The PDK used here is ASAP7 with modified .lib files: the timing, capacitance and power values were changed, while the .lef, .gds and wire RC files are unchanged. All results below are for the modified .lib, and differ from what the original PDK gives.

==> src/rtl/mul_pkg.sv <==
// Shared types and widths for the shift-add 8x8 multiplier.
package mul_pkg;
    localparam int OPW = 8;
    localparam int PRW = 16;

    typedef enum logic [1:0] {
        IDLE = 2'd0,
        RUN  = 2'd1,
        DONE = 2'd2
    } state_t;
endpackage

==> src/rtl/mul_8x8_ctrl_row.sv <==
// 8x1 AND row: one partial-product row of the multiplier, gated as a whole.
module Mul_8x1
    import mul_pkg::*;
(
    input  logic           i_gate,
    input  logic [OPW-1:0] i_a,
    input  logic           i_b,
    output logic [OPW-1:0] o_pp
);
    assign o_pp = i_a & {OPW{i_gate & i_b}};
endmodule

==> src/rtl/mul_8x8_ctrl.sv <==
// Sequential shift-add 8x8 unsigned multiplier, one partial-product row per RUN cycle.
module mul_8x8_ctrl
    import mul_pkg::*;
#(
    parameter int EARLY_TERM = 1
) (
    input  logic           Clk,
    input  logic           Rst,
    input  logic           start,
    input  logic           clear,
    input  logic [OPW-1:0] A,
    input  logic [OPW-1:0] B,
    output logic           ready,
    output logic           busy,
    output logic           done,
    output logic [PRW-1:0] prdct
);
    state_t         r_state;
    state_t         w_state_nxt;
    logic [PRW-1:0] r_a_sh;
    logic [OPW-1:0] r_b_sh;
    logic [PRW-1:0] r_acc;
    logic [2:0]     r_cnt;
    logic [PRW-1:0] r_prdct;

    logic [OPW-1:0] w_a_row;
    logic [OPW-1:0] w_pp;
    logic [PRW-1:0] w_add;
    logic [PRW-1:0] w_acc_nxt;
    logic [OPW-1:0] w_b_nxt;
    logic           w_last;
    logic           w_accept;

    // a_sh is already shifted by cnt; undo it so the row block sees the
    // byte-aligned multiplicand, then re-shift the row into place.
    assign w_a_row   = OPW'(r_a_sh >> r_cnt);
    assign w_add     = {{(PRW-OPW){1'b0}}, w_pp} << r_cnt;
    assign w_acc_nxt = r_acc + w_add;
    assign w_b_nxt   = r_b_sh >> 1;
    assign w_last    = (r_cnt == 3'd7) || ((EARLY_TERM != 0) && (w_b_nxt == '0));
    assign w_accept  = (r_state == IDLE) && start && !clear;

    Mul_8x1 u_row (
        .i_gate (1'b1),
        .i_a    (w_a_row),
        .i_b    (r_b_sh[0]),
        .o_pp   (w_pp)
    );

    always_comb begin
        w_state_nxt = r_state;
        if (clear) begin
            w_state_nxt = IDLE;
        end else begin
            case (r_state)
                IDLE:    if (start) w_state_nxt = RUN;
                RUN:     if (w_last) w_state_nxt = DONE;
                DONE:    w_state_nxt = IDLE;
                default: w_state_nxt = IDLE;
            endcase
        end
    end

    always_ff @(posedge Clk) begin
        if (Rst) begin
            r_state <= IDLE;
            r_a_sh  <= '0;
            r_b_sh  <= '0;
            r_acc   <= '0;
            r_cnt   <= '0;
            r_prdct <= '0;
        end else begin
            r_state <= w_state_nxt;
            if (clear) begin
                r_a_sh  <= '0;
                r_b_sh  <= '0;
                r_acc   <= '0;
                r_cnt   <= '0;
                r_prdct <= '0;
            end else if (w_accept) begin
                r_a_sh  <= {{(PRW-OPW){1'b0}}, A};
                r_b_sh  <= B;
                r_acc   <= '0;
                r_cnt   <= '0;
                r_prdct <= '0;
            end else if (r_state == RUN) begin
                r_acc  <= w_acc_nxt;
                r_a_sh <= r_a_sh << 1;
                r_b_sh <= w_b_nxt;
                r_cnt  <= r_cnt + 3'd1;
                if (w_last) r_prdct <= w_acc_nxt;
            end
        end
    end

    assign ready = (r_state == IDLE);
    assign busy  = (r_state == RUN);
    assign done  = (r_state == DONE);
    assign prdct = r_prdct;
endmodule

==> config.mk <==
export PLATFORM = asap7
export DESIGN_NAME = mul_8x8_ctrl
export DESIGN_NICKNAME = d
export VERILOG_FILES = /design/src/rtl/mul_pkg.sv /design/src/rtl/mul_8x8_ctrl_row.sv /design/src/rtl/mul_8x8_ctrl.sv
export SDC_FILE = /design/constraint.sdc
export NUM_CORES = 1
export LEC_CHECK = 0
export ABC_AREA = 1
export BUFFER_PORTS_ARGS = -buffer_cell BUFx2_ASAP7_75t_R
export CAP_MARGIN = 5
export CORE_ASPECT_RATIO = 1.1
export CORE_UTILIZATION = 42
export CORNER = WC
export DETAILED_ROUTE_END_ITERATION = 7
export PLACE_DENSITY = 0.63
export REMOVE_ABC_BUFFERS = 1
export SETUP_SLACK_MARGIN = 5.0
export SYNTH_ARGS = -nofsm -noshare
export SYNTH_HDL_FRONTEND = slang
export SYNTH_SLANG_ARGS = --single-unit
export WC_NLDM_LIB_FILES = /design/modified/asap7sc7p5t_AO_RVT_SS_nldm_211120.lib /design/modified/asap7sc7p5t_INVBUF_RVT_SS_nldm_220122.lib /design/modified/asap7sc7p5t_OA_RVT_SS_nldm_211120.lib /design/modified/asap7sc7p5t_SIMPLE_RVT_SS_nldm_211120.lib /design/modified/asap7sc7p5t_SEQ_RVT_SS_nldm_220123.lib
==> constraint.sdc <==
# times in ps, capacitances in fF
create_clock -name Clk -period 800 [get_ports Clk]
set_input_delay 160 -clock Clk [delete_from_list [all_inputs] [get_ports Clk]]
set_output_delay 160 -clock Clk [all_outputs]
set_load 3 [all_outputs]
==> asap7_excerpts/config.mk <==
# Excerpt of asap7/config.mk
# A value set with ?= is a default, which the design's own settings replace.
export DONT_USE_CELLS          = *x1p*_ASAP7* *xp*_ASAP7*
export DONT_USE_CELLS          += SDF* ICG*
export IO_PLACER_H             ?= M4
export IO_PLACER_V             ?= M5
export PLACE_DENSITY ?= 0.60
export MIN_ROUTING_LAYER       ?= M2
export MIN_CLK_ROUTING_LAYER   ?= M4
export MAX_ROUTING_LAYER       ?= M7
==> asap7_excerpts/tech.lef <==
# Excerpt of asap7/lef/asap7_tech_1x_201209.lef
LAYER M1
  TYPE ROUTING ;
  DIRECTION VERTICAL ;
  PITCH 0.036 ;
  WIDTH 0.018 ;
END M1
LAYER M2
  TYPE ROUTING ;
  DIRECTION HORIZONTAL ;
  WIDTH 0.018 ;
  PITCH 0.045 0.036 ;
END M2
LAYER M3
  TYPE ROUTING ;
  DIRECTION VERTICAL ;
  PITCH 0.036 ;
  WIDTH 0.018 ;
END M3
LAYER M4
  TYPE ROUTING ;
  DIRECTION HORIZONTAL ;
  PITCH 0.048 ;
  WIDTH 0.024 ;
END M4
LAYER M5
  TYPE ROUTING ;
  DIRECTION VERTICAL ;
  PITCH 0.048 ;
  WIDTH 0.024 ;
END M5
LAYER M6
  TYPE ROUTING ;
  DIRECTION HORIZONTAL ;
  PITCH 0.064 ;
  WIDTH 0.032 ;
END M6
LAYER M7
  TYPE ROUTING ;
  DIRECTION VERTICAL ;
  PITCH 0.064 ;
  WIDTH 0.032 ;
  TYPE ROUTING ;
  DIRECTION VERTICAL ;
END M7
# Excerpt of asap7/lef/asap7sc7p5t_28_R_1x_220121a.lef
SITE asap7sc7p5t
  CLASS CORE ;
  SIZE 0.054 BY 0.270 ;
END asap7sc7p5t
==> asap7_excerpts/setRC.tcl <==
# Excerpt of asap7/setRC.tcl
# Resistance in kohm and capacitance in fF, per um of wire. Final timing uses extracted values instead.
set_layer_rc -layer M2 -resistance 4.62311E-02 -capacitance 1.84542E-01
set_layer_rc -layer M3 -resistance 3.63251E-02 -capacitance 1.53955E-01
set_layer_rc -layer M4 -resistance 2.03083E-02 -capacitance 1.89434E-01
set_layer_rc -layer M5 -resistance 1.93005E-02 -capacitance 1.71593E-01
set_layer_rc -layer M6 -resistance 1.18619E-02 -capacitance 1.76146E-01
set_layer_rc -layer M7 -resistance 1.25311E-02 -capacitance 1.47030E-01
set_wire_rc -signal -resistance 3.23151E-02 -capacitance 1.73323E-01
set_wire_rc -clock -resistance 5.13971E-02 -capacitance 1.44549E-01
==> asap7_excerpts/modified/cells.lib <==
/* modified .lib: these are not the original PDK's values */
/* Excerpt of the modified library that the flow read. Cells: for some kinds of gate, the type with
   the most total area after synthesis of run 1. It also covers part of the worst setup path after
   synthesis of run 1. Some of that path's arcs have their delay table, with only the index points
   near the path's slews and loads. Of an arc's conditions, only those that set its delay on the
   path are kept. Further tables are examples, with their first few index points only. Units and
   nominal conditions, the same in each file, are given once. Other cells, attributes and tables are
   omitted. */
/* /design/modified/asap7sc7p5t_AO_RVT_SS_nldm_211120.lib (modified) */
library (asap7sc7p5t_AO_RVT_SS_nldm_211120) {
  delay_model : table_lookup;
  capacitive_load_unit (1,ff);
  leakage_power_unit : "1pW";
  time_unit : "1ps";
  voltage_unit : "1V";
  nom_voltage : 0.63;
  lu_table_template (delay_template_7x7_x1) {
    variable_1 : input_net_transition;
    variable_2 : total_output_net_capacitance;
  }
  power_lut_template (power_template_7x7_x1) {
    variable_1 : input_transition_time;
    variable_2 : total_output_net_capacitance;
  }
  cell (AOI21x1_ASAP7_75t_R) {
    area : 0.11664;
    leakage_power () {
      value : 2423.75;
    }
    pin (Y) {
      direction : output;
      function : "(!A1 * !B) + (!A2 * !B)";
      max_capacitance : 23.04;
      timing () {
        related_pin : "A2";
        timing_sense : negative_unate;
        timing_type : combinational;
        cell_rise (delay_template_7x7_x1) {
          index_1 ("10, 20");
          index_2 ("0.36, 0.72, 1.44, 2.88, 5.76, 11.52");
          values ( \
            "12.2386, 14.3037, 18.372, 26.4526, 42.5132, 74.5657", \
            "14.4531, 16.5634, 20.6306, 28.7595, 44.8369, 76.8937" \
          );
        }
      }
      internal_power () {
        related_pin : "B";
        when : "(!A1 * !A2)";
        rise_power (power_template_7x7_x1) {
          index_1 ("5, 10, 20");
          index_2 ("0.36, 0.72");
          values ( \
            "0.248808, 0.251855", \
            "0.244521, 0.246136", \
            "0.239572, 0.241163" \
          );
        }
      }
    }
    pin (A1) {
      direction : input;
      capacitance : 0.833855;
    }
    pin (A2) {
      direction : input;
      capacitance : 0.717135;
    }
    pin (B) {
      direction : input;
      capacitance : 0.863743;
    }
  }
}
/* /design/modified/asap7sc7p5t_INVBUF_RVT_SS_nldm_220122.lib (modified) */
library (asap7sc7p5t_INVBUF_RVT_SS_nldm_211120) {
  lu_table_template (delay_template_7x7_x1) {
    variable_1 : input_net_transition;
    variable_2 : total_output_net_capacitance;
  }
  cell (BUFx12f_ASAP7_75t_R) {
    area : 0.26244;
    pin (Y) {
      direction : output;
      function : "A";
      max_capacitance : 368.64;
      timing () {
        related_pin : "A";
        timing_sense : positive_unate;
        timing_type : combinational;
        cell_rise (delay_template_7x7_x1) {
          index_1 ("20, 40");
          index_2 ("5.76, 11.52");
          values ( \
            "25.6646, 29.4604", \
            "31.9615, 35.7923" \
          );
        }
      }
    }
    pin (A) {
      direction : input;
      capacitance : 2.11052;
    }
  }
  cell (BUFx6f_ASAP7_75t_R) {
    area : 0.1458;
    leakage_power () {
      value : 12729.8;
    }
    pin (Y) {
      direction : output;
      function : "A";
      max_capacitance : 184.32;
    }
    pin (A) {
      direction : input;
      capacitance : 1.08566;
    }
  }
  cell (INVx1_ASAP7_75t_R) {
    area : 0.04374;
    leakage_power () {
      value : 1591.11;
    }
    pin (Y) {
      direction : output;
      function : "!A";
      max_capacitance : 46.08;
    }
    pin (A) {
      direction : input;
      capacitance : 0.491951;
    }
  }
  cell (INVx4_ASAP7_75t_R) {
    area : 0.08748;
    pin (Y) {
      direction : output;
      function : "!A";
      max_capacitance : 184.32;
      timing () {
        related_pin : "A";
        timing_sense : negative_unate;
        timing_type : combinational;
        cell_rise (delay_template_7x7_x1) {
          index_1 ("40, 80, 160");
          index_2 ("5.76, 11.52");
          values ( \
            "20.3256, 28.3289", \
            "27.2653, 38.4007", \
            "36.0605, 51.6383" \
          );
        }
      }
    }
    pin (A) {
      direction : input;
      capacitance : 1.8453;
    }
  }
}
/* /design/modified/asap7sc7p5t_OA_RVT_SS_nldm_211120.lib (modified) */
library (asap7sc7p5t_OA_RVT_SS_nldm_211120) {
  lu_table_template (delay_template_7x7_x1) {
    variable_1 : input_net_transition;
    variable_2 : total_output_net_capacitance;
  }
  cell (OAI21x1_ASAP7_75t_R) {
    area : 0.11664;
    leakage_power () {
      value : 2100.13;
    }
    pin (Y) {
      direction : output;
      function : "(!A1 * !A2) + (!B)";
      max_capacitance : 46.08;
      timing () {
        related_pin : "A1";
        timing_sense : negative_unate;
        timing_type : combinational;
        cell_fall (delay_template_7x7_x1) {
          index_1 ("20, 40");
          index_2 ("1.44, 2.88");
          values ( \
            "14.6947, 19.9731", \
            "18.1133, 24.1181" \
          );
        }
      }
    }
    pin (A1) {
      direction : input;
      capacitance : 1.08993;
    }
    pin (A2) {
      direction : input;
      capacitance : 0.926829;
    }
    pin (B) {
      direction : input;
      capacitance : 1.23761;
    }
  }
}
/* /design/modified/asap7sc7p5t_SIMPLE_RVT_SS_nldm_211120.lib (modified) */
library (asap7sc7p5t_SIMPLE_RVT_SS_nldm_211120) {
  lu_table_template (delay_template_7x7_x1) {
    variable_1 : input_net_transition;
    variable_2 : total_output_net_capacitance;
  }
  power_lut_template (power_template_7x7_x1) {
    variable_1 : input_transition_time;
    variable_2 : total_output_net_capacitance;
  }
  cell (AND2x2_ASAP7_75t_R) {
    area : 0.08748;
    leakage_power () {
      value : 3365.11;
    }
    pin (Y) {
      direction : output;
      function : "(A * B)";
      max_capacitance : 92.16;
      timing () {
        related_pin : "A";
        timing_sense : positive_unate;
        timing_type : combinational;
        cell_rise (delay_template_7x7_x1) {
          index_1 ("5, 10");
          index_2 ("1.44, 2.88, 5.76");
          values ( \
            "25.7818, 30.9513, 40.0564", \
            "27.081, 32.2479, 41.3594" \
          );
        }
      }
    }
    pin (A) {
      direction : input;
      capacitance : 0.335622;
    }
    pin (B) {
      direction : input;
      capacitance : 0.367791;
    }
  }
  cell (MAJx2_ASAP7_75t_R) {
    area : 0.13122;
    leakage_power () {
      value : 2905.9;
    }
    pin (Y) {
      direction : output;
      function : "(A * B) + (A * C) + (B * C)";
      max_capacitance : 92.16;
      timing () {
        related_pin : "A";
        timing_sense : positive_unate;
        timing_type : combinational;
        cell_rise (delay_template_7x7_x1) {
          index_1 ("5, 10");
          index_2 ("1.44, 2.88");
          values ( \
            "19.3431, 22.9357", \
            "20.2736, 23.8562" \
          );
        }
      }
    }
    pin (A) {
      direction : input;
      capacitance : 0.394675;
    }
    pin (B) {
      direction : input;
      capacitance : 0.742823;
    }
    pin (C) {
      direction : input;
      capacitance : 0.626661;
    }
  }
  cell (NAND3x1_ASAP7_75t_R) {
    area : 0.16038;
    leakage_power () {
      value : 1175.46;
    }
    pin (Y) {
      direction : output;
      function : "(!A) + (!B) + (!C)";
      max_capacitance : 46.08;
      timing () {
        related_pin : "B";
        timing_sense : negative_unate;
        timing_type : combinational;
        cell_rise (delay_template_7x7_x1) {
          index_1 ("20, 40");
          index_2 ("0.72, 1.44, 2.88, 5.76");
          values ( \
            "18.7038, 22.7028, 30.5745, 45.8856", \
            "24.5093, 28.7317, 36.4701, 51.821" \
          );
        }
      }
      internal_power () {
        related_pin : "C";
        rise_power (power_template_7x7_x1) {
          index_1 ("5, 10, 20");
          index_2 ("0.72, 1.44, 2.88");
          values ( \
            "0.424821, 0.425222, 0.425538", \
            "0.421005, 0.42134, 0.422138", \
            "0.412804, 0.415058, 0.414027" \
          );
        }
      }
    }
    pin (A) {
      direction : input;
      capacitance : 0.855763;
    }
    pin (B) {
      direction : input;
      capacitance : 0.831488;
    }
    pin (C) {
      direction : input;
      capacitance : 0.794689;
    }
  }
  cell (NOR2x1_ASAP7_75t_R) {
    area : 0.08748;
    leakage_power () {
      value : 1744.76;
    }
    pin (Y) {
      direction : output;
      function : "(!A * !B)";
      max_capacitance : 46.08;
      timing () {
        related_pin : "A";
        timing_sense : negative_unate;
        timing_type : combinational;
        cell_fall (delay_template_7x7_x1) {
          index_1 ("10, 20, 40");
          index_2 ("0.72, 1.44, 2.88");
          values ( \
            "12.3505, 15.6787, 22.1099", \
            "15.6652, 19.0062, 25.4281", \
            "21.2928, 25.5104, 32.3642" \
          );
        }
      }
    }
    pin (A) {
      direction : input;
      capacitance : 0.836782;
    }
    pin (B) {
      direction : input;
      capacitance : 0.850532;
    }
  }
  cell (OR3x1_ASAP7_75t_R) {
    area : 0.08748;
    leakage_power () {
      value : 2751.98;
    }
    pin (Y) {
      direction : output;
      function : "(A) + (B) + (C)";
      max_capacitance : 46.08;
      timing () {
        related_pin : "A";
        timing_sense : positive_unate;
        timing_type : combinational;
        cell_rise (delay_template_7x7_x1) {
          index_1 ("5, 10, 20");
          index_2 ("0.72, 1.44");
          values ( \
            "15.4006, 19.3022", \
            "16.7968, 20.7175", \
            "19.5811, 23.481" \
          );
        }
      }
    }
    pin (A) {
      direction : input;
      capacitance : 0.516228;
    }
    pin (B) {
      direction : input;
      capacitance : 0.480249;
    }
    pin (C) {
      direction : input;
      capacitance : 0.480739;
    }
  }
  cell (XOR2x2_ASAP7_75t_R) {
    area : 0.16038;
    leakage_power () {
      value : 4048.58;
    }
    pin (Y) {
      direction : output;
      function : "(A * !B) + (!A * B)";
      max_capacitance : 92.16;
      timing () {
        related_pin : "A";
        timing_sense : negative_unate;
        timing_type : combinational;
        when : "B";
        cell_fall (delay_template_7x7_x1) {
          index_1 ("20, 40, 80");
          index_2 ("1.44, 2.88");
          values ( \
            "28.2328, 31.1669", \
            "31.7728, 34.715", \
            "36.5671, 39.5072" \
          );
        }
      }
    }
    pin (A) {
      direction : input;
      capacitance : 0.821837;
    }
    pin (B) {
      direction : input;
      capacitance : 0.874121;
    }
  }
}
/* /design/modified/asap7sc7p5t_SEQ_RVT_SS_nldm_220123.lib (modified) */
library (asap7sc7p5t_SEQ_RVT_SS_nldm_220123) {
  lu_table_template (delay_template_7x7) {
    variable_1 : input_net_transition;
    variable_2 : total_output_net_capacitance;
  }
  power_lut_template (passive_power_template_7x1) {
    variable_1 : input_transition_time;
  }
  cell (DFFHQNx1_ASAP7_75t_R) {
    area : 0.2916;
    leakage_power () {
      value : 6894.65;
    }
    pin (QN) {
      direction : output;
      function : "IQN";
      max_capacitance : 46.08;
      timing () {
        related_pin : "CLK";
        timing_sense : non_unate;
        timing_type : rising_edge;
        cell_fall (delay_template_7x7) {
          index_1 ("5, 10");
          index_2 ("2.88, 5.76, 11.52");
          values ( \
            "74.0701, 89.6826, 115.266", \
            "75.5639, 91.1807, 116.76" \
          );
        }
      }
    }
    pin (CLK) {
      direction : input;
      capacitance : 0.424306;
      internal_power () {
        when : "(!D * !QN)";
        fall_power (passive_power_template_7x1) {
          index_1 ("5, 10, 20");
          values ( \
            "0.320424, 0.318931, 0.316022" \
          );
        }
      }
    }
    pin (D) {
      direction : input;
      capacitance : 0.49849;
    }
    ff (IQN,IQNN) {
      clocked_on : "CLK";
      next_state : "!D";
    }
  }
}
(results with the modified .lib)
== Word level (Yosys, flattened, before mapping) ==
Cells that the tools add are included.
Word-level totals
  register bits after elaboration: 61
  bits in latches: 0
  RAM bits: 0
  ROM bits: 0
  output and inout port bits: 19
  logic and storage cells: 35
  memories kept: 0
Cells by class
  add/sub/neg operators: 2
  multipliers: 0
  divide/modulo/power cells: 0
  magnitude comparators: 0
  eq/ne operators: 5
  shifts and indexed selects: 2
  muxes and demuxes: 7
  bitwise gates (word level): 1
  reduce and logical (&&, ||, !) cells: 11
Operators by type and width (count)
  2-to-1 mux 8 bit: 4
  adder 16 bit: 1
  << shifter 8 x 3 -> 16 bit: 1
  right shift 16 x 3 -> 8 bit: 1
  bitwise AND 8 bit: 1
  logical NOT 8 bit: 1
  2-to-1 mux 2 bit: 2
  case mux 2 bit (2 select lines): 1
  AND reduction 2 bit: 2
  adder 3 x 1 -> 3 bit (second input constant): 1
  equality test 3 bit (second input constant): 1
  OR reduction 3 bit: 1
  equality test 2 x 1 -> 1 bit (second input constant): 1
  equality test 2 bit (second input constant): 1
  logical AND 1 bit: 2
  logical NOT 2 bit: 1
  != test 2 x 1 -> 1 bit (second input constant): 1
  != test 2 bit (second input constant): 1
  nonzero test 2 bit: 1
  OR reduction 2 bit: 1
  logical NOT 1 bit: 1
  logical OR 1 bit: 1

== Depth between registers and ports, before layout ==
Gate-level depths: netlist of run 1.
  word-level depth: 4
  mapped depth: 20
  gate-level depth less buffers: 20

== By module ==
A second synthesis of run 1 with hierarchy kept.
Second synthesis, totals
  cell total of the unflattened synthesis: 601
  area total of the unflattened synthesis: 70.159 µm²
Modules (own cells, without submodules)
  mul_8x8_ctrl: times used 1, cells an instance 584, area each 68.963 µm², sequential area each 17.496 µm²
  Mul_8x1: times used 1, cells an instance 17, area each 1.196 µm², sequential area each 0.000 µm²

== Least setup slack after synthesis of run 1 ==
OpenSTA, ideal clock, no wires.
  kind: flip-flop to flip-flop
  start: register r_cnt[0]
  end: register r_prdct[14], in the netlist prdct[14]
  library setup time: 24.6 ps
  arrival: 461.0 ps
  data required time: 775.4 ps
  slack: 314.4 ps
  stages on the path, launching flop included: 20
  clock period less this slack: 485.6 ps
  cells stage by stage: DFFHQNx1 -> INVx4 -> BUFx12f -> NAND2x2 -> NAND3x1 -> INVx1 -> NOR2x1 -> OAI21x1 -> NAND3x1 -> NAND2x1 -> AOI21x1 -> XOR2x2 -> NAND2x2 -> INVx1 -> NAND2x1 -> NOR2x1 -> NAND2x1 -> NAND2x1 -> XOR2x1 -> AOI21x1
On the way
  longest elaborated chain between the ends: 4
  elaborated cells on any way between the ends: 7
  classes of those cells: add/sub: 1; eq/ne: 1; shift: 2; bitwise: 1; reduce/logical: 2
RTL lines
  start, declared: RTL line mul_8x8_ctrl.sv:23  | logic [2:0] r_cnt;
  start signal, assigned: RTL line mul_8x8_ctrl.sv:90  | r_cnt <= r_cnt + 3'd1;
  right shift 16 x 3 -> 8 bit: RTL line mul_8x8_ctrl.sv:36  | assign w_a_row = OPW'(r_a_sh >> r_cnt);
  bitwise AND 8 bit: RTL line mul_8x8_ctrl_row.sv:10  | assign o_pp = i_a & {OPW{i_gate & i_b}};
  << shifter 8 x 3 -> 16 bit: RTL line mul_8x8_ctrl.sv:37  | assign w_add = {{(PRW-OPW){1'b0}}, w_pp} << r_cnt;
  adder 16 bit: RTL line mul_8x8_ctrl.sv:38  | assign w_acc_nxt = r_acc + w_add;
  end signal, assigned: RTL line mul_8x8_ctrl.sv:91  | if (w_last) r_prdct <= w_acc_nxt;
  end, declared: RTL line mul_8x8_ctrl.sv:24  | logic [PRW-1:0] r_prdct;
Parallel ways exist; a longest one is shown, timed or not.
A chain may end at the register's enable or synchronous reset.

== Worst setup path in the final report of run 1 ==
Same ends and word-level chain as after synthesis.

== The excerpt's cells in the synthesized netlist of run 1 ==
Instances and area
  DFFHQNx1: count 60, total area 17.496 µm²
  NAND3x1: count 69, total area 11.066 µm²
  AOI21x1: count 83, total area 9.681 µm²
  XOR2x2: count 28, total area 4.491 µm²
  INVx1: count 97, total area 4.243 µm²
  OAI21x1: count 35, total area 4.082 µm²
  NOR2x1: count 35, total area 3.062 µm²
  AND2x2: count 24, total area 2.100 µm²
  BUFx6f: count 10, total area 1.458 µm²
  BUFx12f: count 4, total area 1.050 µm²
  MAJx2: count 8, total area 1.050 µm²
  OR3x1: count 3, total area 0.262 µm²
  INVx4: count 1, total area 0.087 µm²
  other types (23): count 253, total area 25.136 µm²
  all cells: count 710, total area 85.264 µm²

== Worst setup path after synthesis of run 1, arc by arc ==
OpenSTA, ideal clock, no wires.
Launch
  kind: flip-flop to flip-flop
  launch clock arrival: 0.0 ps
Arc by arc
  DFFHQNx1: arc CLK->QN, edge in and out rise->fall, slew at the input 0.0 ps, load 5.84 fF, cell delay 88.5 ps, output arrival 88.5 ps
  INVx4: arc A->Y, edge in and out fall->rise, slew at the input 67.5 ps, load 6.97 fF, cell delay 27.2 ps, output arrival 115.8 ps
  BUFx12f: arc A->Y, edge in and out rise->rise, slew at the input 33.1 ps, load 8.66 fF, cell delay 31.7 ps, output arrival 147.5 ps
  NAND2x2: arc B->Y, edge in and out rise->fall, slew at the input 17.5 ps, load 2.12 fF, cell delay 12.1 ps, output arrival 159.6 ps
  NAND3x1: arc A->Y, edge in and out fall->rise, slew at the input 17.2 ps, load 1.32 fF, cell delay 18.5 ps, output arrival 178.1 ps
  INVx1: arc A->Y, edge in and out rise->fall, slew at the input 31.8 ps, load 0.84 fF, cell delay 13.1 ps, output arrival 191.2 ps
  NOR2x1: arc A->Y, edge in and out fall->rise, slew at the input 13.2 ps, load 2.18 fF, cell delay 23.3 ps, output arrival 214.6 ps
  OAI21x1: arc A1->Y, edge in and out rise->fall, slew at the input 34.3 ps, load 1.60 fF, cell delay 17.8 ps, output arrival 232.4 ps
  NAND3x1: arc B->Y, edge in and out fall->rise, slew at the input 20.9 ps, load 1.49 fF, cell delay 23.2 ps, output arrival 255.6 ps
  NAND2x1: arc A->Y, edge in and out rise->fall, slew at the input 34.4 ps, load 0.72 fF, cell delay 14.2 ps, output arrival 269.8 ps
  AOI21x1: arc A2->Y, edge in and out fall->rise, slew at the input 14.5 ps, load 3.52 fF, cell delay 31.1 ps, output arrival 300.8 ps
  XOR2x2: arc A->Y, edge in and out rise->fall, slew at the input 53.0 ps, load 1.99 fF, cell delay 34.4 ps, output arrival 335.3 ps
  NAND2x2: arc B->Y, edge in and out fall->rise, slew at the input 14.2 ps, load 2.39 fF, cell delay 15.5 ps, output arrival 350.8 ps
  INVx1: arc A->Y, edge in and out rise->fall, slew at the input 23.6 ps, load 0.66 fF, cell delay 10.8 ps, output arrival 361.5 ps
  NAND2x1: arc B->Y, edge in and out fall->rise, slew at the input 10.3 ps, load 1.30 fF, cell delay 14.8 ps, output arrival 376.4 ps
  NOR2x1: arc A->Y, edge in and out rise->fall, slew at the input 23.7 ps, load 0.63 fF, cell delay 16.3 ps, output arrival 392.7 ps
  NAND2x1: arc A->Y, edge in and out fall->rise, slew at the input 15.3 ps, load 0.66 fF, cell delay 14.9 ps, output arrival 407.6 ps
  NAND2x1: arc B->Y, edge in and out rise->fall, slew at the input 17.0 ps, load 1.35 fF, cell delay 13.0 ps, output arrival 420.6 ps
  XOR2x1: arc A->Y, edge in and out fall->fall, slew at the input 15.3 ps, load 1.43 fF, cell delay 26.2 ps, output arrival 446.8 ps
  AOI21x1: arc A2->Y, edge in and out fall->rise, slew at the input 15.1 ps, load 0.50 fF, cell delay 14.2 ps, output arrival 461.0 ps
At the end point
  arrival: 461.0 ps
  data required time: 775.4 ps
  slack: 314.4 ps

(results with the modified .lib)
==> results of run 1 <==
==> synthesized netlist by cell type (2+ instances only) <==
library cell  count  area (um^2)
MAJx2             8        1.050
XOR2x2           28        4.491
AND2x2           24        2.100
AO32x1           14        1.633
NAND3x1          69        11.07
INVx2             6       0.3499
INVx1            97        4.243
AO21x1           59        5.161
BUFx5             4       0.4666
NOR2x2            5       0.7290
BUFx2            14        1.021
AOI21x1          83        9.681
BUFx12f           4        1.050
NOR2x1           35        3.062
OA21x2            6       0.6124
NAND2x1         104        9.098
XNOR2x1           2       0.3499
OR3x1             3       0.2624
OAI21x1          35        4.082
OR4x1             2       0.2041
BUFx6f           10        1.458
BUFx4f            5       0.5832
NAND2x2          18        2.624
DFFHQNx1         60        17.50
NAND3x2           2       0.5832
AND3x1            2       0.1750
AO22x1            2       0.2624
==> per-layer routing <==
metal  global-route usage [%]  up-vias  part of all wire (%)
M1                          -     2336                     -
M3                      16.21      163                    53
M7                          0        -                     0
M6                          0        0                     0
M5                      1.741        0                   1.7
M2                      16.55     3027                    40
M4                      1.735       22                   4.9
==> critical path: cells and delay by family, from the launching register on <==
kind                       cells  cell delay (ps)
and+or+nand+nor                9              238
DFF                            1              139
buffers and inverters          3              114
AOI/OAI and AO/OA              3               58
adders and majority gates      1               28
xor gates and xnor gates       1               27
==> flip-flops by register name, indices dropped and copies added (netlist names) <==
register / cells
r_a_sh: 15
r_b_sh: 8
r_state: 2
r_cnt: 3
prdct: 16
r_acc: 16
==> area by class of cell <==
class	count	area (um^2)	area share [%]
Timing Repair Buffer	44	3.470	3.881
Clock buffer	14	2.012	2.250
Tap cell	110	3.208	3.588
Multi-Input combinational cell	507	58.22	65.12
Inverter	105	4.797	5.365
Sequential cell	60	17.54	19.62
Clock inverter	2	0.1604	0.1794
==> power breakdown <==
part           switching, mW  internal [mW]
clock                 0.0260         0.0465
combinational        0.00887        0.00747
sequential          0.000938         0.0506
total                 0.0359          0.105
==> logic make-up after synthesis <==
logic type / share of synthesized area (%)
AOI/OAI and AO/OA: 25.14
adders and majority gates: 1.471
buffers and inverters: 11.20
xor gates and xnor gates: 5.882
and+or+nand+nor: 35.79
DFF: 20.52
==> through the flow <==
stage          hold WS (ps)  util (%)  power, mW
5_1_grt               80.93     44.42     0.1464
2_1_floorplan         76.01         -    0.06737
3_3_place_gp          77.77     43.34    0.07137
6_report              77.67     44.42     0.1422
3_5_place_dp          77.93     43.34    0.07158
4_1_cts               78.39     44.42     0.1434
==> final timing paths <==
check / start / endpoint / slack, ps / depth (start not counted)
setup reg to reg: r_cnt[0] / prdct[14] / 168 / 17
setup / recovery: r_cnt[0] / prdct[14] / 168 / 17
hold reg to reg: prdct[10] / prdct[10] / 78 / 2
hold / removal: prdct[10] / prdct[10] / 78 / 2
==> run summary, run 1 <==
Status -> complete, no violations
Total global routing overflow -> 0
Die width -> 15.59 um
1st-iter DRT viols -> 91
Post-synthesis sequential area ratio -> 20.52%
Final nets -> 748
Insertion delay to the later sink of the worst-skew pair -> 88 ps
Die Height -> 16.94 um
Die area -> 264.1 um^2
GRT Util Overall -> 7.502%
Most frequent cells in the layout -> NAND2x1 (104), INVx1 (97), AOI21x1 (83)
Crit-path slowest cell -> DFFHQNx2
Synthesis Warnings -> 1
Drt pass-1 iters -> 3
HP Class -> reg -> reg
Final setup violation count -> 0
Fin crit period -> 631.6 ps
Slew @ Worst Pin -> 252.5 ps
Num rows -> 55
# DRC -> 0
Setup Crit Path Kind -> reg -> reg
WL M4 -> 78 um
Worst-path clk slew -> 32 ps
Crit-path most repeated cell -> NAND2x1
Number of global-route vias before repair -> 5,373
Cell Count Post-Placement -> 826
Dpl ws -> 172.7 ps
Routability Congestion -> 0.5626
Final WS setup -> 168.4 ps
CTS-repair resized insts -> 0
Synthesized area per cell -> 0.1201 um^2
CTS tree -> done
RSZ-0062 raised after global routing -> false
Placed inst area -> 87.23 um^2
Critical path peak fanout -> 35
Final Hold Viols -> 0
Vias per cell -> 6.589
F_max -> 1583 MHz
Vias post-DR -> 5,548
Routed M2 length -> 638 um
Lkg Pwr -> 1774 nW
Core ar. -> 201.3 um^2
Total setup buffers inserted after CTS -> 0
Slew HR -> 21.09%
Clock Tree Buf Depth -> 2
Arrival time at the worst endpoint -> 699 ps
Largest net degree at the start of global routing -> 36
Crit start category -> register
Post-route clock skew -> 6.048 ps
Routed WL -> 1577 um
Synthesized cell area -> 85.26 um^2
Leading cell type in the layout, fill and taps excluded -> NAND2x1
Synth-to-Final Area Change -> 4.856%
Worst Path Required -> 868 ps
First-pass GRT wire length -> 2590 um
M3 WL post-DR -> 832 um
Design Area, Final -> 89.40 um^2
Total CTS buffers -> 9
Final TNS setup -> 0 ps
Post-route ant nets -> 0
Syn Inst Count -> 710
Synth async-reset ratio -> 0%
Max incr delay on CP -> 139 ps
Fraction of layout cells with a size suffix above 1 -> 22.54%
Final max-slew violation count -> 0
CP cell instances -> INVx4 > NAND2x1 > NAND3x1 > AND3x2 > INVx1 > NAND3x2 > NOR2x1 > NAND3x1 > FAx1 > INVx1 > NOR2x1 > AOI21x1 > OAI21x1 > NAND2x1 > NAND2x1 > XOR2x1 > AOI21x1
Detailed Place HPWL -> 1227 um
CTS H-tree depth -> 3
Finished Layout Cells -> 842
Antenna diodes -> 0
Fillers -> 1,028
Hold_buf cts -> 0
Clock sink total -> 60
Root Driver -> BUFx4
#FFs+latches synth -> 60
Worst vdd ir -> 1.183 mV
Wire per inst -> 1.873 um
Fin crit share -> 78.94%
Critical path endpoint category -> register
Max Cap Viol -> 0
Port Buffers -> 38
Power Dens Cells -> 1590 mW/mm^2
Number of distinct library cells after synthesis -> 36
Initial Utilization -> 42.36%
Main flop type after synthesis -> DFFHQNx1
Num ports -> 39
No activity file was read; power rests on OpenSTA's default activity.
==> inputs of run 2 (changes only) <==
- PLACE_DENSITY: 0.63 -> 0.65
- clock period: 800 -> 510 ps (I/O delays scaled with it)
(results with the modified .lib)
==> run 2 against run 1 <==
Effect of this change:
- the flow now finishes with violations (setup timing)
- total power is 33% higher
- sequential power rose by 56%
- critical path depth is 2 higher
- clock power grew 7.4%
- register-to-register slack worse by 180 ps
- fmax grew 21%
- wire length down 0.82%
- count of clock-buffer cells in the layout shrank 3
- critical endpoint is now prdct[12]
==> run summary, run 2 (synthesized netlist as in run 1, its figures left out) <==
Wire per inst -> 1.747 um
Vias per cell -> 6.450
Die width -> 15.59 um
Endpoint with the worst hold slack -> r_state[0]
Crit-path slowest cell -> DFFHQNx2
Detailed Place HPWL -> 1277 um
Slew @ Worst Pin -> 146.8 ps
Dpl ws -> -12.28 ps
Largest net degree at the start of global routing -> 34
F_max -> 1921 MHz
Num ports -> 39
CTS H-tree depth -> 3
Die Height -> 16.94 um
Int Pwr -> 0.1300 mW
Core ar. -> 201.3 um^2
Clk network pwr share -> 41.4%
Synth-to-Final Area Change -> 11.18%
Leading cell type in the layout, fill and taps excluded -> NAND2x1
Setup Crit Path Kind -> reg -> reg
CP cell instances -> BUFx12f > NAND2x2 > BUFx3 > NAND2x1 > AOI21x1 > NAND2x1 > NAND2x2 > NAND3x1 > NAND3x1 > NAND2x1 > AOI21x1 > XOR2x2 > NOR2x2 > INVx2 > NOR2x1 > NAND3x1 > NAND2x1 > XOR2x2 > AOI21x1
Setup slack, reg-to-reg -> -11 ps
Final nets -> 802
Final setup violation count -> 16
Placed inst area -> 91.75 um^2
Final max-slew violation count -> 0
Worst vdd ir -> 0.9048 mV
Total CTS buffers -> 9
Top delay family on crit path -> simple AND/OR/NAND/NOR gates
Switching part of the total -> 29.91%
Arrival time at the worst endpoint -> 592 ps
Fillers -> 1,101
Design Area, Final -> 94.80 um^2
Worst hold margin -> 48.18 ps
Switching pwr -> 0.05643 mW
1st-iter DRT viols -> 62
Root Driver -> BUFx4
Final Hold Viols -> 0
Die area -> 264.1 um^2
Fraction of layout cells with a size suffix above 1 -> 29.04%
Critical path peak fanout -> 7
RSZ-0062 raised after global routing -> true
Routed M2 length -> 637 um
Post-route ant nets -> 0
Total global routing overflow -> 0
Port Buffers -> 38
Max Cap Viol -> 0
Insertion delay to the later sink of the worst-skew pair -> 90 ps
Failing checks -> setup timing
Routed WL -> 1564 um
First-pass GRT wire length -> 2657 um
Worst-path clk slew -> 30 ps
Finished Layout Cells -> 895
Power Dens Cells -> 1990 mW/mm^2
# DRC -> 0
HP Class -> in -> reg
Cell Count Post-Placement -> 875
CTS tree -> done
Fin crit period -> 520.5 ps
Slew HR -> 54.14%
Crit Reg-Reg Startpoint -> r_cnt[0]
Crit start category -> register
WHS Path Cells -> 3
Lkg Pwr -> 2166 nW
Drt pass-1 iters -> 2
Status -> finished, violations left
Part of the power in combinational logic -> 15.7%
Worst Path Required -> 581 ps
Vias post-DR -> 5,773
Antenna diodes -> 0
M3 WL post-DR -> 819 um
Seq pwr share -> 42.8%
Max incr delay on CP -> 106 ps
Clock Tree Buf Depth -> 2
Most frequent cells in the layout -> NAND2x1 (102), INVx1 (93), AOI21x1 (83)
Num rows -> 55
Buf/Inv on CP -> 3
Post-route clock skew -> 6.090 ps
Critical path endpoint category -> register
Fin crit share -> 102.1%
GRT Util Overall -> 7.692%
WL M4 -> 77 um
Final WS setup -> -10.54 ps
Clock sink total -> 60
Top layer in use -> M5
Reg-to-Reg End -> prdct[12]
Crit-path most repeated cell -> NAND2x1
R2r worst-path depth -> 19
Initial Utilization -> 42.36%
Hold_sp -> start
Number of global-route vias before repair -> 5,618
Routability Congestion -> 0.5895
==> run 2: worst min-delay path: stages <==
cell and delay, ps:
BUFx2 22, NAND2x1 18, AOI21x1 14
==> run 2: what timing repair did <==
item                                    in CTS  in global routing
endpoints found under the hold margin        0                  0
hold buffers                                 0                  0
pin swaps                                    8                  0
endpoints found under the setup margin      18                 22
setup buffers                                4                  0
gates cloned                                 1                  0
resized for setup                           21                  0
==> run 2: power groups by stage <==
stage | Sequential (mW) | Combinational (mW) | Clock [mW]
after detailed placement | 0.0838 | 0.0291 | 0
after global routing | 0.0809 | 0.0313 | 0.0833
after floorplan | 0.0840 | 0.0208 | 0
after global placement | 0.0837 | 0.0291 | 0
after CTS | 0.0808 | 0.0298 | 0.0794
final | 0.0808 | 0.0297 | 0.0781
==> run 2: routing by layer <==
| layer | vias up | track usage, % |
|---|---|---|
| M1 | 2443 | - |
| M2 | 3142 | 16.87 |
| M3 | 162 | 16.69 |
| M4 | 26 | 2.016 |
| M5 | 0 | 1.570 |
| M6 | 0 | 0 |
| M7 | - | 0 |
==> run 2: final cells by class <==
cell class                      instances  area (um^2)  share of cell area [%]
Clock inverter                          4       0.3645                  0.3845
Clock buffer                           11        1.108                   1.169
Tap cell                              110        3.208                   3.384
Multi-Input combinational cell        507        58.74                   61.97
Timing Repair Buffer                   98        8.952                   9.443
Inverter                              105        4.884                   5.152
Sequential cell                        60        17.54                   18.50
==> run 2: metrics by stage <==
stage	power, mW	util, %	setup TNS (ps)
finish	0.1886	47.10	-107.9
global route	0.1955	47.10	-512.8
CTS	0.1901	47.10	-96.53
detailed placement	0.1128	45.58	-105.2
global placement	0.1128	45.58	-61.05
floorplan	0.1048	-	-7539
==> run 2: how the worst max path moves through the flow <==
stage,startpoint,end,cells after the start
CTS,r_cnt[0],r_acc[10],19
detailed placement,r_cnt[0],prdct[14],17
global placement,r_cnt[0],r_acc[14],17
floorplan,r_cnt[2],r_acc[14],18
global route,r_cnt[0],prdct[14],20
finish,r_cnt[0],prdct[12],19
==> inputs of run 3 (changes only) <==
==> constraint.sdc (replaced) <==
# times in ps, capacitances in fF
create_clock -name Clk -period 510 [get_ports Clk]
set_input_delay 102 -clock Clk [delete_from_list [all_inputs] [get_ports Clk]]
set_output_delay 102 -clock Clk [all_outputs]
set_load 1 [all_outputs]
(results with the modified .lib)
==> run 3 against run 2 <==
Effect of this change:
- the run still ends with setup timing unresolved
- global-route usage is 0.061 points higher
- setup slack got worse by 2.0 ps
- cell count up 1.3%
- first-iteration DRC count up 73%
- die area is the same
- total power rose by 31%
- register-to-register slack got worse by 2 ps
- flip-flop and latch count is the same
- combinational power barely moved
- clock skew rose by 0.23 ps
- utilization rose by 1.0 points
==> run summary, run 3 (synthesized netlist as in run 1, its figures left out) <==
Antenna diodes -> 0
Power Dens Cells -> 2551 mW/mm^2
Wire per inst -> 1.764 um
Final WS setup -> -12.51 ps
Drt pass-1 iters -> 4
Synth-to-Final Area Change -> 13.59%
Worst hold margin -> 48.76 ps
Status -> finished, violations left
Slew @ Worst Pin -> 243.6 ps
Post-route ant nets -> 0
F_max -> 1914 MHz
Vias post-DR -> 5,859
Core ar. -> 201.3 um^2
Fin crit period -> 522.5 ps
Num rows -> 55
Slew HR -> 23.86%
Clock Tree Buf Depth -> 2
Worst-path clk slew -> 33 ps
Final TNS setup -> -153.9 ps
Initial Utilization -> 42.36%
Failing checks -> setup timing
Num ports -> 39
Final Hold Viols -> 0
Total global routing overflow -> 0
Arrival time at the worst endpoint -> 592 ps
First-pass GRT wire length -> 2666 um
Final max-slew violation count -> 0
Root Driver -> BUFx4
Fillers -> 1,059
Post-route clock skew -> 6.322 ps
Lkg Pwr -> 2284 nW
Fin crit share -> 102.5%
Routed WL -> 1600 um
Max Cap Viol -> 0
Detailed Place HPWL -> 1281 um
CTS H-tree depth -> 3
Vias per cell -> 6.460
Most frequent cells in the layout -> NAND2x1 (98), INVx1 (94), AOI21x1 (83)
Largest net degree at the start of global routing -> 33
Final nets -> 813
CTS tree -> done
# DRC -> 0
Critical path peak fanout -> 7
Hold_buf cts -> 0
Critical path endpoint category -> register
Final setup violation count -> 18
1st-iter DRT viols -> 107
Die area -> 264.1 um^2
Clock sink total -> 60
Crit start category -> register
Die Height -> 16.94 um
GRT Util Overall -> 7.753%
Die width -> 15.59 um
Worst vdd ir -> 1.528 mV
Total CTS buffers -> 9
Number of global-route vias before repair -> 5,686
Dpl ws -> -13.55 ps
Routability Congestion -> 0.5777
Register area -> 17.54 um^2
Multi-input logic area -> 58.82 um^2
Fraction of layout cells with a size suffix above 1 -> 30.36%
Setup Crit Path Kind -> reg -> reg
RSZ-0062 raised after global routing -> true
HP Class -> in -> reg
Port Buffers -> 38
Insertion delay to the later sink of the worst-skew pair -> 90 ps
Worst Path Required -> 580 ps
Leading cell type in the layout, fill and taps excluded -> NAND2x1
-- run 3: layer usage --
metal / vias up / global-route usage [%] / routed length [um]
M1: 2464 / - / -
M2: 3217 / 16.61 / 644
M3: 152 / 17.32 / 854
M4: 26 / 2.165 / 79
M5: 0 / 1.213 / 21
M6: 0 / 0 / 0
M7: - / 0 / 0
-- run 3: worst paths after layout --
kind / startpoint / end / slack (ps) / depth (start not counted)
setup / recovery: r_cnt[0] / r_acc[12] / -13 / 19
hold / removal: start / r_state[0] / 49 / 3
setup reg to reg: r_cnt[0] / r_acc[12] / -13 / 19
hold reg to reg: prdct[3] / prdct[3] / 78 / 2
-- run 3: where the power goes --
part / switching (mW) / total [mW] / internal, mW
combinational: 0.0142 / 0.0297 / 0.0137
sequential: 0.00112 / 0.0807 / 0.0793
clock: 0.0435 / 0.137 / 0.0930
total: 0.0588 / 0.247 / 0.186
-- run 3: layout make-up --
class	count	area share (%)
repair inverters	1	0.07527
repair buffers	108	10.03
multi-input cells	507	60.73
clock buffers	14	2.544
inverters	105	5.013
clock inverters	2	0.1957
flip-flops and latches	60	18.11
well taps	110	3.312
-- run 3: timing repair --
action	CTS	global route
setup buffers	8	1
pin swaps	6	9
resized for setup	18	1
setup endpoints to repair	20	24
cloned	2	0
-- run 3: critical path, cell delays in order (launching register included) --
cell,delay [ps]
DFFHQNx2,108
BUFx12f,43
NAND2x2,18
BUFx3,29
NAND2x1,10
AOI21x1,15
NAND2x1,16
NAND2x2,16
NAND3x1,13
NAND3x1,22
NAND2x1,19
AOI21x1,27
XOR2x2,38
NOR2x2,17
INVx2,11
NOR2x1,17
NAND3x1,12
NAND2x1,20
XOR2x2,30
AOI21x1,15
-- run 3: stage by stage --
step / util, % / power [mW] / std cells / instance area (um^2)
2_1_floorplan: - / 0.1043 / 672 / 80.51
3_3_place_gp: 45.86 / 0.1125 / 880 / 92.31
3_5_place_dp: 45.86 / 0.1125 / 880 / 92.31
4_1_cts: 48.05 / 0.2485 / 906 / 96.71
5_1_grt: 48.12 / 0.2538 / 907 / 96.85
6_report: 48.12 / 0.2470 / 907 / 96.85
